### src/rtl/cache_refill_ctrl.sv
// Line-fill sequencer for the 4-way, 128-set, 64-byte-block cache.
// Optionally writes back a dirty victim line, then fetches the missing
// line one word per memory beat. It drives the bank write port and the
// tag/state update for the chosen way.
//
// Memory handshake (req/ack): mem_req is the valid. While it is high,
// mem_we and mem_addr (and mem_wdata for writes) are held stable. A beat
// completes on a rising edge where mem_req and mem_ack are both high.
// Read data is taken in that same cycle. mem_ack with mem_req low is
// ignored, and any number of wait cycles is allowed.
module cache_refill_ctrl #(
    parameter int ADDR_W = 20,
    parameter int TAG_W  = 7,
    parameter int IDX_W  = 7,
    parameter int DATA_W = 64,
    parameter int BEATS  = 8
) (
    input  logic                     clk,
    input  logic                     rst_b,
    input  logic                     miss_req,
    input  logic [ADDR_W-1:0]        miss_addr,
    input  logic [1:0]               victim_way,
    input  logic                     victim_dirty,
    input  logic [TAG_W-1:0]         victim_tag,
    output logic                     fill_busy,
    output logic                     fill_done,
    output logic [$clog2(BEATS)-1:0] wb_word_sel,
    input  logic [DATA_W-1:0]        wb_rdata,
    output logic                     mem_req,
    output logic                     mem_we,
    output logic [ADDR_W-1:0]        mem_addr,
    output logic [DATA_W-1:0]        mem_wdata,
    input  logic                     mem_ack,
    input  logic [DATA_W-1:0]        mem_rdata,
    output logic                     fill_we,
    output logic [1:0]               fill_way,
    output logic [IDX_W-1:0]         fill_index,
    output logic [$clog2(BEATS)-1:0] fill_word_sel,
    output logic [DATA_W-1:0]        fill_wdata,
    output logic                     tag_we,
    output logic [TAG_W-1:0]         tag_out,
    output logic [15:0]              fill_cnt
);

    localparam int BEAT_W = $clog2(BEATS);
    // Bits below the set index: word select plus byte-in-word.
    localparam int OFF_W  = BEAT_W + 3;
    localparam logic [BEAT_W-1:0] LAST_BEAT = BEAT_W'(BEATS - 1);

    typedef enum logic [2:0] {
        IDLE    = 3'd0,
        WB      = 3'd1,
        FILL    = 3'd2,
        TAG_UPD = 3'd3,
        DONE    = 3'd4
    } state_t;

    state_t             state;
    logic [BEAT_W-1:0]  beat;
    logic [TAG_W-1:0]   vtag_q;
    logic [TAG_W-1:0]   addr_tag;

    // The byte offset and word field of the miss address are ignored,
    // because fills are always whole-block and start at word 0.
    logic unused_offset;
    assign unused_offset = ^miss_addr[OFF_W-1:0];

    // Decode the busy flag, the victim read select and the beat address from registers.
    assign fill_busy   = (state != IDLE);
    assign wb_word_sel = (state == WB) ? beat : '0;
    assign addr_tag    = mem_we ? vtag_q : tag_out;
    assign mem_addr    = mem_req ? {addr_tag, fill_index, beat, 3'b000} : '0;
    assign mem_wdata   = (mem_req && mem_we) ? wb_rdata : '0;

    // Main sequencer. All strobes are registered here; the latched tag, set
    // and way also serve as the tag_out, fill_index and fill_way outputs.
    always_ff @(posedge clk or negedge rst_b) begin
        if (!rst_b) begin
            state         <= IDLE;
            beat          <= '0;
            vtag_q        <= '0;
            tag_out       <= '0;
            fill_index    <= '0;
            fill_way      <= '0;
            mem_req       <= 1'b0;
            mem_we        <= 1'b0;
            fill_we       <= 1'b0;
            fill_word_sel <= '0;
            fill_wdata    <= '0;
            tag_we        <= 1'b0;
            fill_done     <= 1'b0;
            fill_cnt      <= '0;
        end else begin
            fill_we   <= 1'b0;
            tag_we    <= 1'b0;
            fill_done <= 1'b0;
            case (state)
                IDLE: begin
                    if (miss_req) begin
                        tag_out    <= miss_addr[ADDR_W-1 -: TAG_W];
                        fill_index <= miss_addr[OFF_W +: IDX_W];
                        fill_way   <= victim_way;
                        vtag_q     <= victim_tag;
                        beat       <= '0;
                        mem_req    <= 1'b1;
                        mem_we     <= victim_dirty;
                        state      <= victim_dirty ? WB : FILL;
                    end
                end
                WB: begin
                    if (mem_ack) begin
                        beat <= beat + 1'b1;
                        if (beat == LAST_BEAT) begin
                            mem_we <= 1'b0;
                            state  <= FILL;
                        end
                    end
                end
                FILL: begin
                    if (mem_ack) begin
                        fill_we       <= 1'b1;
                        fill_wdata    <= mem_rdata;
                        fill_word_sel <= beat;
                        beat          <= beat + 1'b1;
                        if (beat == LAST_BEAT) begin
                            mem_req <= 1'b0;
                            tag_we  <= 1'b1;
                            state   <= TAG_UPD;
                        end
                    end
                end
                TAG_UPD: begin
                    fill_done <= 1'b1;
                    if (fill_cnt != 16'hFFFF) begin
                        fill_cnt <= fill_cnt + 16'd1;
                    end
                    state <= DONE;
                end
                DONE: begin
                    state <= IDLE;
                end
                default: begin
                    state <= IDLE;
                end
            endcase
        end
    end

endmodule

### config.mk
export PLATFORM = asap7
export DESIGN_NAME = cache_refill_ctrl
export DESIGN_NICKNAME = d
export VERILOG_FILES = /design/src/rtl/cache_refill_ctrl.sv
export SDC_FILE = /design/constraint.sdc
export NUM_CORES = 1
export LEC_CHECK = 0
export BUFFER_PORTS_ARGS = -buffer_cell BUFx2_ASAP7_75t_R
export CAP_MARGIN = 20
export CORE_MARGIN = 1
export CORE_UTILIZATION = 47
export CORNER = BC
export DETAILED_ROUTE_END_ITERATION = 8
export PLACE_DENSITY = 0.85
export SYNTH_ARGS = -nofsm -noshare
export SYNTH_HDL_FRONTEND = slang
export SYNTH_SLANG_ARGS = --single-unit
export TNS_END_PERCENT = 50
### constraint.sdc
# times in ps, capacitances in fF
create_clock -name clk -period 250 [get_ports clk]
set_input_delay 12.5 -clock clk [delete_from_list [all_inputs] [get_ports clk]]
set_output_delay 12.5 -clock clk [all_outputs]
set_load 5 [all_outputs]
# [Yosys cells after proc, flatten, opt, wreduce, memory -nomap -nowiden]
# Cells that the tools add are included.
[classes] add_sub_neg=2 reduce_logical=14 n_eq_ne=11 mux=26
[ops] op="64-bit two-way mux" n=1
[ops] op="3-bit two-way mux" n=8
[ops] op="20-bit two-way mux" n=1
[ops] op="16-bit by 1-bit adder with 16-bit output, second input constant" n=1
[ops] op="16-bit inequality test, second input constant" n=1
[ops] op="3-bit case mux with 4 select lines" n=1
[ops] op="1-bit two-way mux" n=10
[ops] op="2-bit inequality test, second input constant" n=4
[ops] op="4-bit AND reduction" n=2
[ops] op="7-bit two-way mux" n=1
[ops] op="3-bit by 2-bit equality test with 1-bit output, second input constant" n=2
[ops] op="3-bit case mux with 2 select lines" n=1
[ops] op="2-bit AND reduction" n=3
[ops] op="2-bit nonzero test" n=3
[ops] op="5-bit AND reduction" n=1
[ops] op="2-bit by 1-bit inequality test with 1-bit output, second input constant" n=2
[ops] op="1-bit case mux with 2 select lines" n=2
[ops] op="3-bit by 1-bit adder with 3-bit output, second input constant" n=1
[ops] op="3-bit by 1-bit equality test with 1-bit output, second input constant" n=1
[ops] op="3-bit equality test, second input constant" n=1
[ops] op="3-bit zero test" n=1
[ops] op="3-bit AND reduction" n=1
[ops] op="3-bit nonzero test" n=1
[ops] op="2-bit two-way mux" n=1
[ops] op="other kinds (2)" n=2
[totals] register_bits=117 input_bits=162 wordCells=67

# [Longest topological paths before layout]
# Gate-level depths: netlist of the first run.
[logic_depth] ltp_word=4 ltp_mapped=8 mapped_depth_nobuf=5

# [Worst setup path after synthesis of the first run]
# Ideal clock, no wire load.
[synth_path] path_type="reg-to-reg" startpoint="reg fill_cnt[1]" endpoint="reg fill_cnt[5]" path_stages_with_launch=8 required_time_ps=234.4 path_buffers=2 path_slack_ps=40.8 synth_period_minus_slack_ps=209.2 t_arrival_ps=193.6 setup_ps=15.6 path_cell_list="DFFASRHQNx1 -> OR5x1 -> OR2x2 -> BUFx6f -> OAI21x1 -> BUFx6f -> OR2x2 -> XNOR2x1"
[synth_via] elab_chain_cells=2 word_cells_on_any_way=3 cone_classes="add/sub (1); eq/ne (1); reduce/logical (1)"
[synth_lines] element="start, declared" line="42" text="output logic [15:0] fill_cnt"
[synth_lines] element="start signal, assigned" line="135" text="fill_cnt <= fill_cnt + 16'd1;"
[synth_lines] element="parallel branches: the longest is 2 deep, another holds 16-bit by 1-bit adder with 16-bit output"
# Parallel ways; which one is timed is not known.
# A chain may end at the register's enable or synchronous reset.

# [Worst setup path in the final report of the first run]
[layout_path] startpoint="reg mem_req" endpoint="out mem_addr[13]"
[layout_via] elab_chain_cells=1
[layout_lines] element="start, declared" line="29" text="output logic mem_req,"
[layout_lines] element="start signal, assigned" line="85" text="mem_req <= 1'b0;"
[layout_lines] element="start signal, assigned" line="105" text="mem_req <= 1'b1;"
[layout_lines] element="start signal, assigned" line="126" text="mem_req <= 1'b0;"
[layout_lines] element="20-bit two-way mux" line="72" text="assign mem_addr = mem_req ? {addr_tag, fill_index, beat, 3'b000} : '0;"
[layout_lines] element="end, declared" line="31" text="output logic [ADDR_W-1:0] mem_addr,"
# Every way passes these cells.

==> impl_results.md, run 1 <==
* Outcome: finished, final reports clean
* Placer congestion estimate at 0.554
* WL M3 at 1520 um
* Final hold violation count at 0
* Diode count at 0
* Worst slew margin at 44.1%
* Register bit total from synthesis at 117
* Total wire length at 2920 um
* Largest area contributor in the netlist: DFFASRHQNx1
* CP startpoint kind: flip-flop
* Final #Nets at 1527
* WHS at 1.74 ps
* Unique masters post-synth at 30
* Total gr overflow at 0
* Mapped Avg Cell Area at 0.138 um^2
* Synth top cells by count: 133 x AND2x2, 117 x DFFASRHQNx1, 110 x INVx1
* CTS tree: done
* Cell Chain, Critical Path: BUFx3, INVx1, OA211x2, BUFx2
* Core Area at 178 um^2
* Top cells by area, synth: DFFASRHQNx1 52%, AND2x2 14%, AO21x1 9.2%
* Max Freq at 4170 MHz
* Pwr Density at 32800 nW/um^2
* Critical path peak fanout at 12
* Final HPWL from detailed placement at 1820 um
* Arrival @ worst endpoint at 227 ps
* Max-Cap Viols at 0
* DR WL/cell at 1.98 um
* M4 wire len at 385 um
* Worst-case clock skew at 3.83 ps
* Cell with the most instances after synthesis: AND2x2
* Die area at 241 um^2
* Io pins at 354
* Synth Flop Type: DFFASRHQNx1
* Die X at 15.5 um
* # DRC at 0
* Fin. max-slew vios at 0
* M2 WL at 831 um
* Worst setup startpoint: mem_req
* CP Capture Type: output pin
* P&R area growth vs syn at 67.0%
* H-Tree Depth at 4
* # rows at 49
* Final setup vio count at 0
* Max IR drop VDD at 9.62 mV
* Starting Density at 48.2%
* CP Data Required Time at 238 ps
* Hold path depth at 5
* CTS Buf Count at 17
* RSZ-0062 raised after global routing: no
* CP peak stage delay at 44 ps
* Via count at 8781
* Root Buffer: BUFx4
* First-pass GRT wire length at 4270 um
* Worst hold start: victim_way[0]
* Worst-Margin Slew at 179 ps
* Crit path time final at 240 ps
* Die Height at 15.5 um
* Reg2Reg Depth at 5
* Tot GR Track Use at 13.9%
* Post-synthesis sequential area ratio at 51.7%
* Worst Setup Path Type: reg -> out
* ANT nets after route at 0
* Leak at 77.2 nW
* Clk buf depth at 2
* Area of the mapped netlist at 85.8 um^2
* Top cell type's share of synthesized area at 51.7%
* Via/cell ratio at 5.95
* Vias in the first global route at 8443
* Final period util at 95.9%
* Clk slew on worst S/H paths at 12 ps
* Drt initial violations at 169
* # port buffers at 344
* Clk sinks at 117
* Setup TNS at 0 ps
* Worst-Skew Late Latency at 61 ps
* Share of layout cells above drive strength 1 at 61.2%
* Cell count after synthesis at 624
* Power, Total at 4.70 mW
* Ys async rst share at 100%
* Largest net degree at the start of global routing at 74
* Slowest-stage cell, CP: DFFASRHQNx1
* Synth Warn # at 1
* Initial DRT Pass Iterations at 4
* Postcts setup bufs at 0
* Post-layout util at 80.6%
* R2R Path Start: fill_cnt[11]
* Hold Crit Class: in -> reg
placed cells by master, fill, tap and decap left out, types with 7 or more instances in the layout:
| cell type | instances |
|---|---|
| BUFx10 | 16 |
| AO21x1 | 90 |
| OA21x2 | 7 |
| INVx5 | 7 |
| OAI21x1 | 8 |
| OR2x2 | 7 |
| TIEHIx1 | 117 |
| DFFASRHQNx1 | 117 |
| NAND2x1 | 16 |
| BUFx6f | 7 |
| BUFx2 | 624 |
| BUFx3 | 11 |
| NOR2x1 | 41 |
| INVx1 | 109 |
| OA211x2 | 7 |
| AND2x2 | 133 |
| AND3x1 | 9 |
per-stage QoR:
stage	cell area, um^2	worst slack (ps)	instances
6_report	143	10.1	1476
5_1_grt	143	4.98	1476
4_1_cts	140	13.3	1436
3_5_place_dp	118	26.0	1164
3_3_place_gp	118	29.0	1164
2_1_floorplan	91.0	40.8	742
worst paths after layout:
check	to	slack [ps]
worst max-delay path	mem_addr[13]	10
worst min-delay path	fill_way[0]	2
worst max register to register	fill_cnt[9]	20
worst min register to register	fill_cnt[15]	40
max in group asynchronous	fill_wdata[48]	190
min in group asynchronous	fill_way[1]	4
critical path, delay by kind of cell, from the launching register on:
family | cells | cell delay [ps]
buf+inv | 3 | 77
flops | 1 | 44
compound gates | 1 | 40
cell families (layout without fill, tap and decap cells):
group / count (synthesis) / after routing / synth area share [%]
and+or+nand+nor: 229 / 229 / 23.9
buffers and inverters: 149 / 785 / 9.29
DFF: 117 / 117 / 51.7
AOI/OAI and AO/OA: 114 / 114 / 12.5
xor gates and xnor gates: 13 / 13 / 2.53
other: 2 / 120 / 0.102
layer usage:
metal  vias to the layer above  GRT usage, %  part of all wire, %
M1                        3256             -                    -
M6                           0             0                    0
M3                         838          30.8                   52
M5                           0          5.63                  6.3
M2                        4502          25.9                   28
M7                           -             0                    0
M4                         185          5.49                   13
where the power goes:
group / switching [mW] / leakage, nW / internal (mW) / total [mW]
combinational: 1.55 / 59.5 / 1.10 / 2.65
sequential: 0.167 / 13.1 / 1.08 / 1.25
clock: 0.333 / 4.60 / 0.471 / 0.804
sequential cells by signal (all words and copies together), names as in the netlist:
name and flops:
fill_we 1, fill_index 7, tag_out 7, tag_we 1, vtag_q 7, fill_word_sel 3
mem_req 1, beat 3, fill_done 1, fill_wdata 64, fill_cnt 16, state 3
fill_way 2, mem_we 1
area by class of cell:
class	count	area [um^2]
timing repair buffer	642	47.5
inverter	111	4.88
multi-input combinational	356	33.4
tap	98	2.86
clock inverter	12	1.12
sequential	117	44.4
clock buffer	20	3.95
fill	702	34.6
tie	120	5.25
timing repair:
item / 4_1_cts / 5_1_grt
resized for setup: 0 / 0
hold buffers: 240 / 40
hold endpoints to repair: 211 / 30
Note: power is estimated with default switching activity, not from simulation.
==> run 2, diff against run 1 <==
--- a/config.mk
+++ b/config.mk
@@ -12,6 +12,7 @@
 export CORNER = BC
 export DETAILED_ROUTE_END_ITERATION = 8
 export PLACE_DENSITY = 0.85
+export SETUP_SLACK_MARGIN = 20.0
 export SYNTH_ARGS = -nofsm -noshare
 export SYNTH_HDL_FRONTEND = slang
 export SYNTH_SLANG_ARGS = --single-unit
==> impl_results.md, run 2 (same netlist as run 1, synthesis figures left out) <==
* # rows at 49
* Worst-case clock skew at 3.84 ps
* Fin. max-slew vios at 0
* Reg2Reg Depth at 5
* Die Height at 15.5 um
* Most common cell after layout, fill and taps aside: BUFx2
* Worst-Margin Slew at 169 ps
* Total gr overflow at 0
* # DRC at 0
* Top reg by flops: fill_wdata
* Worst Setup Path Type: reg -> out
* Hold Crit Class: in -> reg
* Worst slew margin at 47.1%
* Critical path peak fanout at 16
* Via count at 8836
* Via/cell ratio at 5.99
* Pwr Density at 32800 nW/um^2
* Final setup vio count at 0
* Final #Nets at 1527
* Post-Place Cells at 1164
* Share of layout cells above drive strength 1 at 61.2%
* RSZ-0062 raised after global routing: yes
* DR top layer: M5
* Most frequent cells in the layout: 624 x BUFx2, 133 x AND2x2, 117 x DFFASRHQNx1, 117 x TIEHIx1, 108 x INVx1
* Worst-Skew Late Latency at 61 ps
* Non-filler cells in the finished layout at 1476
* Power, Total at 4.70 mW
* Die X at 15.5 um
* CP Data Required Time at 238 ps
* Cell Chain, Critical Path: INVx1, NAND2x1, OA211x2, BUFx2
* Arrival @ worst endpoint at 222 ps
* CTS Buf Count at 17
* Initial DRT Pass Iterations at 4
* Crit path time final at 235 ps
* Root Buffer: BUFx4
* Hold path depth at 5
* Starting Density at 48.2%
* CP Capture Type: output pin
* Die area at 241 um^2
* CP peak stage delay at 44 ps
* DR WL/cell at 1.98 um
* Placer congestion estimate at 0.554
* Io pins at 354
* Largest net degree at the start of global routing at 74
* Sw Ratio at 43.7%
* Clk sinks at 117
* Number of flip-flops in the largest register at 64
* Worst R2R Setup Slack at 20 ps
* CTS tree: done
* Outcome: finished, final reports clean
* ANT nets after route at 0
* Clk slew on worst S/H paths at 12 ps
* Setup TNS at 0 ps
* Diode count at 0
* M2 WL at 823 um
* P&R area growth vs syn at 67.0%
* Clock power share at 17.1%
* WL M3 at 1510 um
* First-pass GRT wire length at 4270 um
* M4 wire len at 402 um
* Sw power at 2.05 mW
* Core Area at 178 um^2
* Vias in the first global route at 8443
* Final hold violation count at 0
* R2R Path Start: fill_cnt[11]
* Tot GR Track Use at 13.9%
* CP startpoint kind: flip-flop
* Internal power at 2.65 mW
* Worst setup startpoint: mem_we
* Slowest-stage cell, CP: DFFASRHQNx1
* Total wire length at 2920 um
* Drt initial violations at 163
* Fillcell total at 699
* H-Tree Depth at 4
* Final period util at 93.9%
* Seq pwr share at 26.5%
* R2r endpoint: fill_cnt[9]
* Leak at 77.2 nW
* Max IR drop VDD at 9.64 mV
* Max Freq at 4260 MHz
* Max-Cap Viols at 0
* Postcts setup bufs at 0
* Clk buf depth at 2
* # port buffers at 344
* Critical path endpoint: mem_addr[14]
* Largest regs: fill_wdata x64, fill_cnt x16
* Comb pwr share at 56.4%
* Final HPWL from detailed placement at 1820 um
==> run 2: cell count changes in the layout (fill, tap and decap cells not counted) <==
cell / previous run / this run
INVx1: 109 / 108
INVx2: 2 / 3
==> run 2: layer usage <==
metal  GRT usage [%]  vias to the layer above
M4              5.49                      191
M5              5.63                        0
M7                 0                        -
M1                 -                     3256
M3              30.8                      881
M6                 0                        0
M2              25.9                     4508
==> run 2: worst max-delay path: cells and delay by family (launching register included) <==
kind / cells / cell delay, ps
and+or+nand+nor: 1 / 25
DFF: 1 / 44
buffers and inverters: 2 / 61
AOI/OAI and AO/OA: 1 / 23
==> run 2: metrics by stage <==
stage	hold slack, ps	cell area, um^2	worst slack (ps)	util, %
6_report	1.61	143	15.2	80.6
5_1_grt	-1.02	143	7.73	80.6
4_1_cts	-23.8	140	19.0	78.9
3_5_place_dp	27.4	118	26.0	66.2
3_3_place_gp	27.2	118	29.0	66.2
2_1_floorplan	-4.40	91.0	40.8	-
==> run 2: how the worst min path moves through the flow <==
stage                     slack (ps)             to          start
after detailed placement          27     tag_out[6]  miss_addr[19]
after floorplan                   -4        beat[0]          rst_b
after CTS                        -24  fill_wdata[3]   mem_rdata[3]
final                              2    fill_way[0]  victim_way[0]
after global routing              -1    fill_way[0]  victim_way[0]
after global placement            27     tag_out[0]  miss_addr[13]
==> run 2: cell type report <==
| cell class | count | area, um^2 | share of cell area [%] |
|---|---|---|---|
| timing repair buffer | 642 | 47.5 | 33.1 |
| sequential | 117 | 44.4 | 30.9 |
| tie | 120 | 5.25 | 3.66 |
| clock buffer | 20 | 3.95 | 2.76 |
| tap | 98 | 2.86 | 1.99 |
| multi-input combinational | 356 | 33.4 | 23.3 |
| inverter | 111 | 4.90 | 3.42 |
| clock inverter | 12 | 1.12 | 0.783 |
==> run 2: timing repair <==
action	CTS	global route
cloned	0	0
setup endpoints to repair	19	71
resized for setup	1	0
hold buffers	240	40
hold endpoints to repair	211	30
==> run 2: power by group through the flow <==
stage	logic [mW]	registers, mW	clock network, mW
floorplan	1.76	1.23	0
global placement	2.40	1.24	0
detailed placement	2.41	1.25	0
CTS	2.58	1.24	0.810
global route	2.73	1.26	0.832
finish	2.65	1.25	0.803
==> run 3, diff against run 2 <==
--- a/config.mk
+++ b/config.mk
@@ -5,13 +5,13 @@
 export SDC_FILE = /design/constraint.sdc
 export NUM_CORES = 1
 export LEC_CHECK = 0
-export BUFFER_PORTS_ARGS = -buffer_cell BUFx2_ASAP7_75t_R
 export CAP_MARGIN = 20
 export CORE_MARGIN = 1
-export CORE_UTILIZATION = 47
+export CORE_UTILIZATION = 40
 export CORNER = BC
 export DETAILED_ROUTE_END_ITERATION = 8
-export PLACE_DENSITY = 0.85
+export DONT_BUFFER_PORTS = 1
+export PLACE_DENSITY = 0.6
 export SETUP_SLACK_MARGIN = 20.0
 export SYNTH_ARGS = -nofsm -noshare
 export SYNTH_HDL_FRONTEND = slang
==> impl_results.md, run 3 (same netlist as run 1, synthesis figures left out) <==
* Critical path peak fanout at 11
* Largest regs: fill_wdata x64, fill_cnt x16
* Worst-Margin Slew at 293 ps
* Final Cell Area at 127 um^2
* Largest net degree at the start of global routing at 118
* Io pins at 354
* ANT nets after route at 0
* Final #Nets at 1281
* Placer congestion estimate at 0.574
* Worst Setup Slack, final at 20.6 ps
* Setup TNS at 0 ps
* Fillcell total at 905
* Crit path time final at 229 ps
* Arrival @ worst endpoint at 275 ps
* CTS Buf Count at 17
* Via count at 7558
* M4 wire len at 346 um
* # DRC at 0
* # port buffers at 0
* Total gr overflow at 0
* Worst-Skew Late Latency at 62 ps
* Clk slew on worst S/H paths at 12 ps
* Root Buffer: BUFx4
* Leak at 65.8 nW
* Pwr Density at 35200 nW/um^2
* Die Height at 16.6 um
* RSZ-0062 raised after global routing: yes
* Top reg by flops: fill_wdata
* Initial DRT Pass Iterations at 4
* Fin. max-slew vios at 0
* Internal power at 2.47 mW
* Max Freq at 4360 MHz
* WL M3 at 1300 um
* Hold Crit Class: in -> reg
* Max IR drop VDD at 8.47 mV
* Clk buf depth at 2
* Outcome: finished, final reports clean
* Worst Setup Path Type: reg -> reg
* CTS tree: done
* Worst slew margin at 8.40%
* Final setup vio count at 0
* Max-Cap Viols at 0
* CP startpoint kind: flip-flop
* Tot GR Track Use at 9.83%
* Comb pwr share at 53.5%
* H-Tree Depth at 4
* Final hold violation count at 0
* Sw power at 1.99 mW
* First-pass GRT wire length at 3440 um
* CP Data Required Time at 296 ps
* Most frequent cells in the layout: 378 x BUFx2, 130 x AND2x2, 117 x DFFASRHQNx1, 117 x TIEHIx1, 108 x INVx1
* Clock power share at 18.7%
* Total wire length at 2590 um
* Diode count at 0
* Seq pwr share at 27.8%
* Die X at 16.6 um
* CP Capture Type: flip-flop
* Most common cell after layout, fill and taps aside: BUFx2
* Core Area at 209 um^2
* Place WS at 26.2 ps
* Worst-case clock skew at 4.33 ps
* Placed cell areas at 92.4 um^2
* Sw Ratio at 44.6%
* P&R area growth vs syn at 48.0%
* Via/cell ratio at 6.11
* DR WL/cell at 2.09 um
* Final HPWL from detailed placement at 1660 um
* # rows at 53
* Die area at 277 um^2
* Number of flip-flops in the largest register at 64
* Starting Density at 41.1%
* Final period util at 91.7%
* Drt initial violations at 120
* M2 WL at 761 um
* Share of layout cells above drive strength 1 at 52.8%
* Vias in the first global route at 6372
* Clk sinks at 117
==> run 3: cell count changes in the layout (fill, tap and decap cells not counted), moves of 2 or more <==
cell / before / now
INVx4: 3 / 1
AND2x2: 133 / 130
BUFx8: 2 / 4
INVx5: 7 / 5
CKINVDCx5p33: 0 / 2
BUFx6f: 7 / 2
CKINVDCx6p67: 0 / 3
AND2x4: 0 / 3
BUFx2: 624 / 378
==> run 3: power by group through the flow <==
stage | Sequential (mW) | Clock [mW] | Combinational (mW)
after CTS | 1.24 | 0.848 | 2.17
final | 1.24 | 0.835 | 2.39
after global placement | 1.25 | 0 | 1.87
after detailed placement | 1.25 | 0 | 1.88
after floorplan | 1.23 | 0 | 1.76
after global routing | 1.26 | 0.872 | 2.47
==> run 3: layout make-up <==
type                       instances  area, um^2  area share [%]
inverter                         111        4.90            3.86
tie                              120        5.25            4.13
clock buffer                      20        3.95            3.11
clock inverter                    12        2.36            1.86
timing repair buffer             396        29.6            23.3
multi-input combinational        356        33.6            26.4
tap                              106        3.09            2.43
sequential                       117        44.4            34.9
==> run 3: repair_timing <==
action	CTS	global route
setup buffers	0	2
hold buffers	173	207
pin swaps	0	3
setup endpoints to repair	67	90
endpoints found under the hold margin	212	101
==> run 3: final timing paths <==
| kind | start | to | slack, ps | depth (start not counted) |
|---|---|---|---|---|
| max | fill_cnt[11] | fill_cnt[9] | 21 | 5 |
| min | mem_rdata[41] | fill_wdata[41] | 1 | 5 |
| max reg2reg | fill_cnt[11] | fill_cnt[9] | 21 | 5 |
| min reg2reg | fill_cnt[15] | fill_cnt[15] | 40 | 1 |
| max in group asynchronous | rst_b | fill_wdata[37] | 146 | 5 |
| min in group asynchronous | rst_b | tag_out[5] | 5 | 5 |
==> run 3: worst max-delay path: stages (launching register included) <==
cell         delay (ps)
DFFASRHQNx1          53
OR4x1                33
OR5x1                42
OAI21x1              35
OR3x4                28
XNOR2x2              20
==> run 3: routing by layer <==
metal  part of all wire [%]  GRT usage [%]  vias up
M7                        0              0        -
M6                        0              0        0
M5                      6.9           4.82        4
M4                       13           6.03      190
M3                       50           20.1      729
M2                       29           17.6     3872
M1                        -              -     2763
==> run 3: through the flow <==
stage	instances	utilization (%)	hold slack, ps	total power, mW
after detailed placement	824	44.3	3.45	3.13
after global routing	1238	60.9	-1.79	4.59
after global placement	824	44.3	2.87	3.12
after floorplan	742	-	-4.40	2.99
final	1238	60.9	1.25	4.47
after CTS	1029	53.5	-36.8	4.25
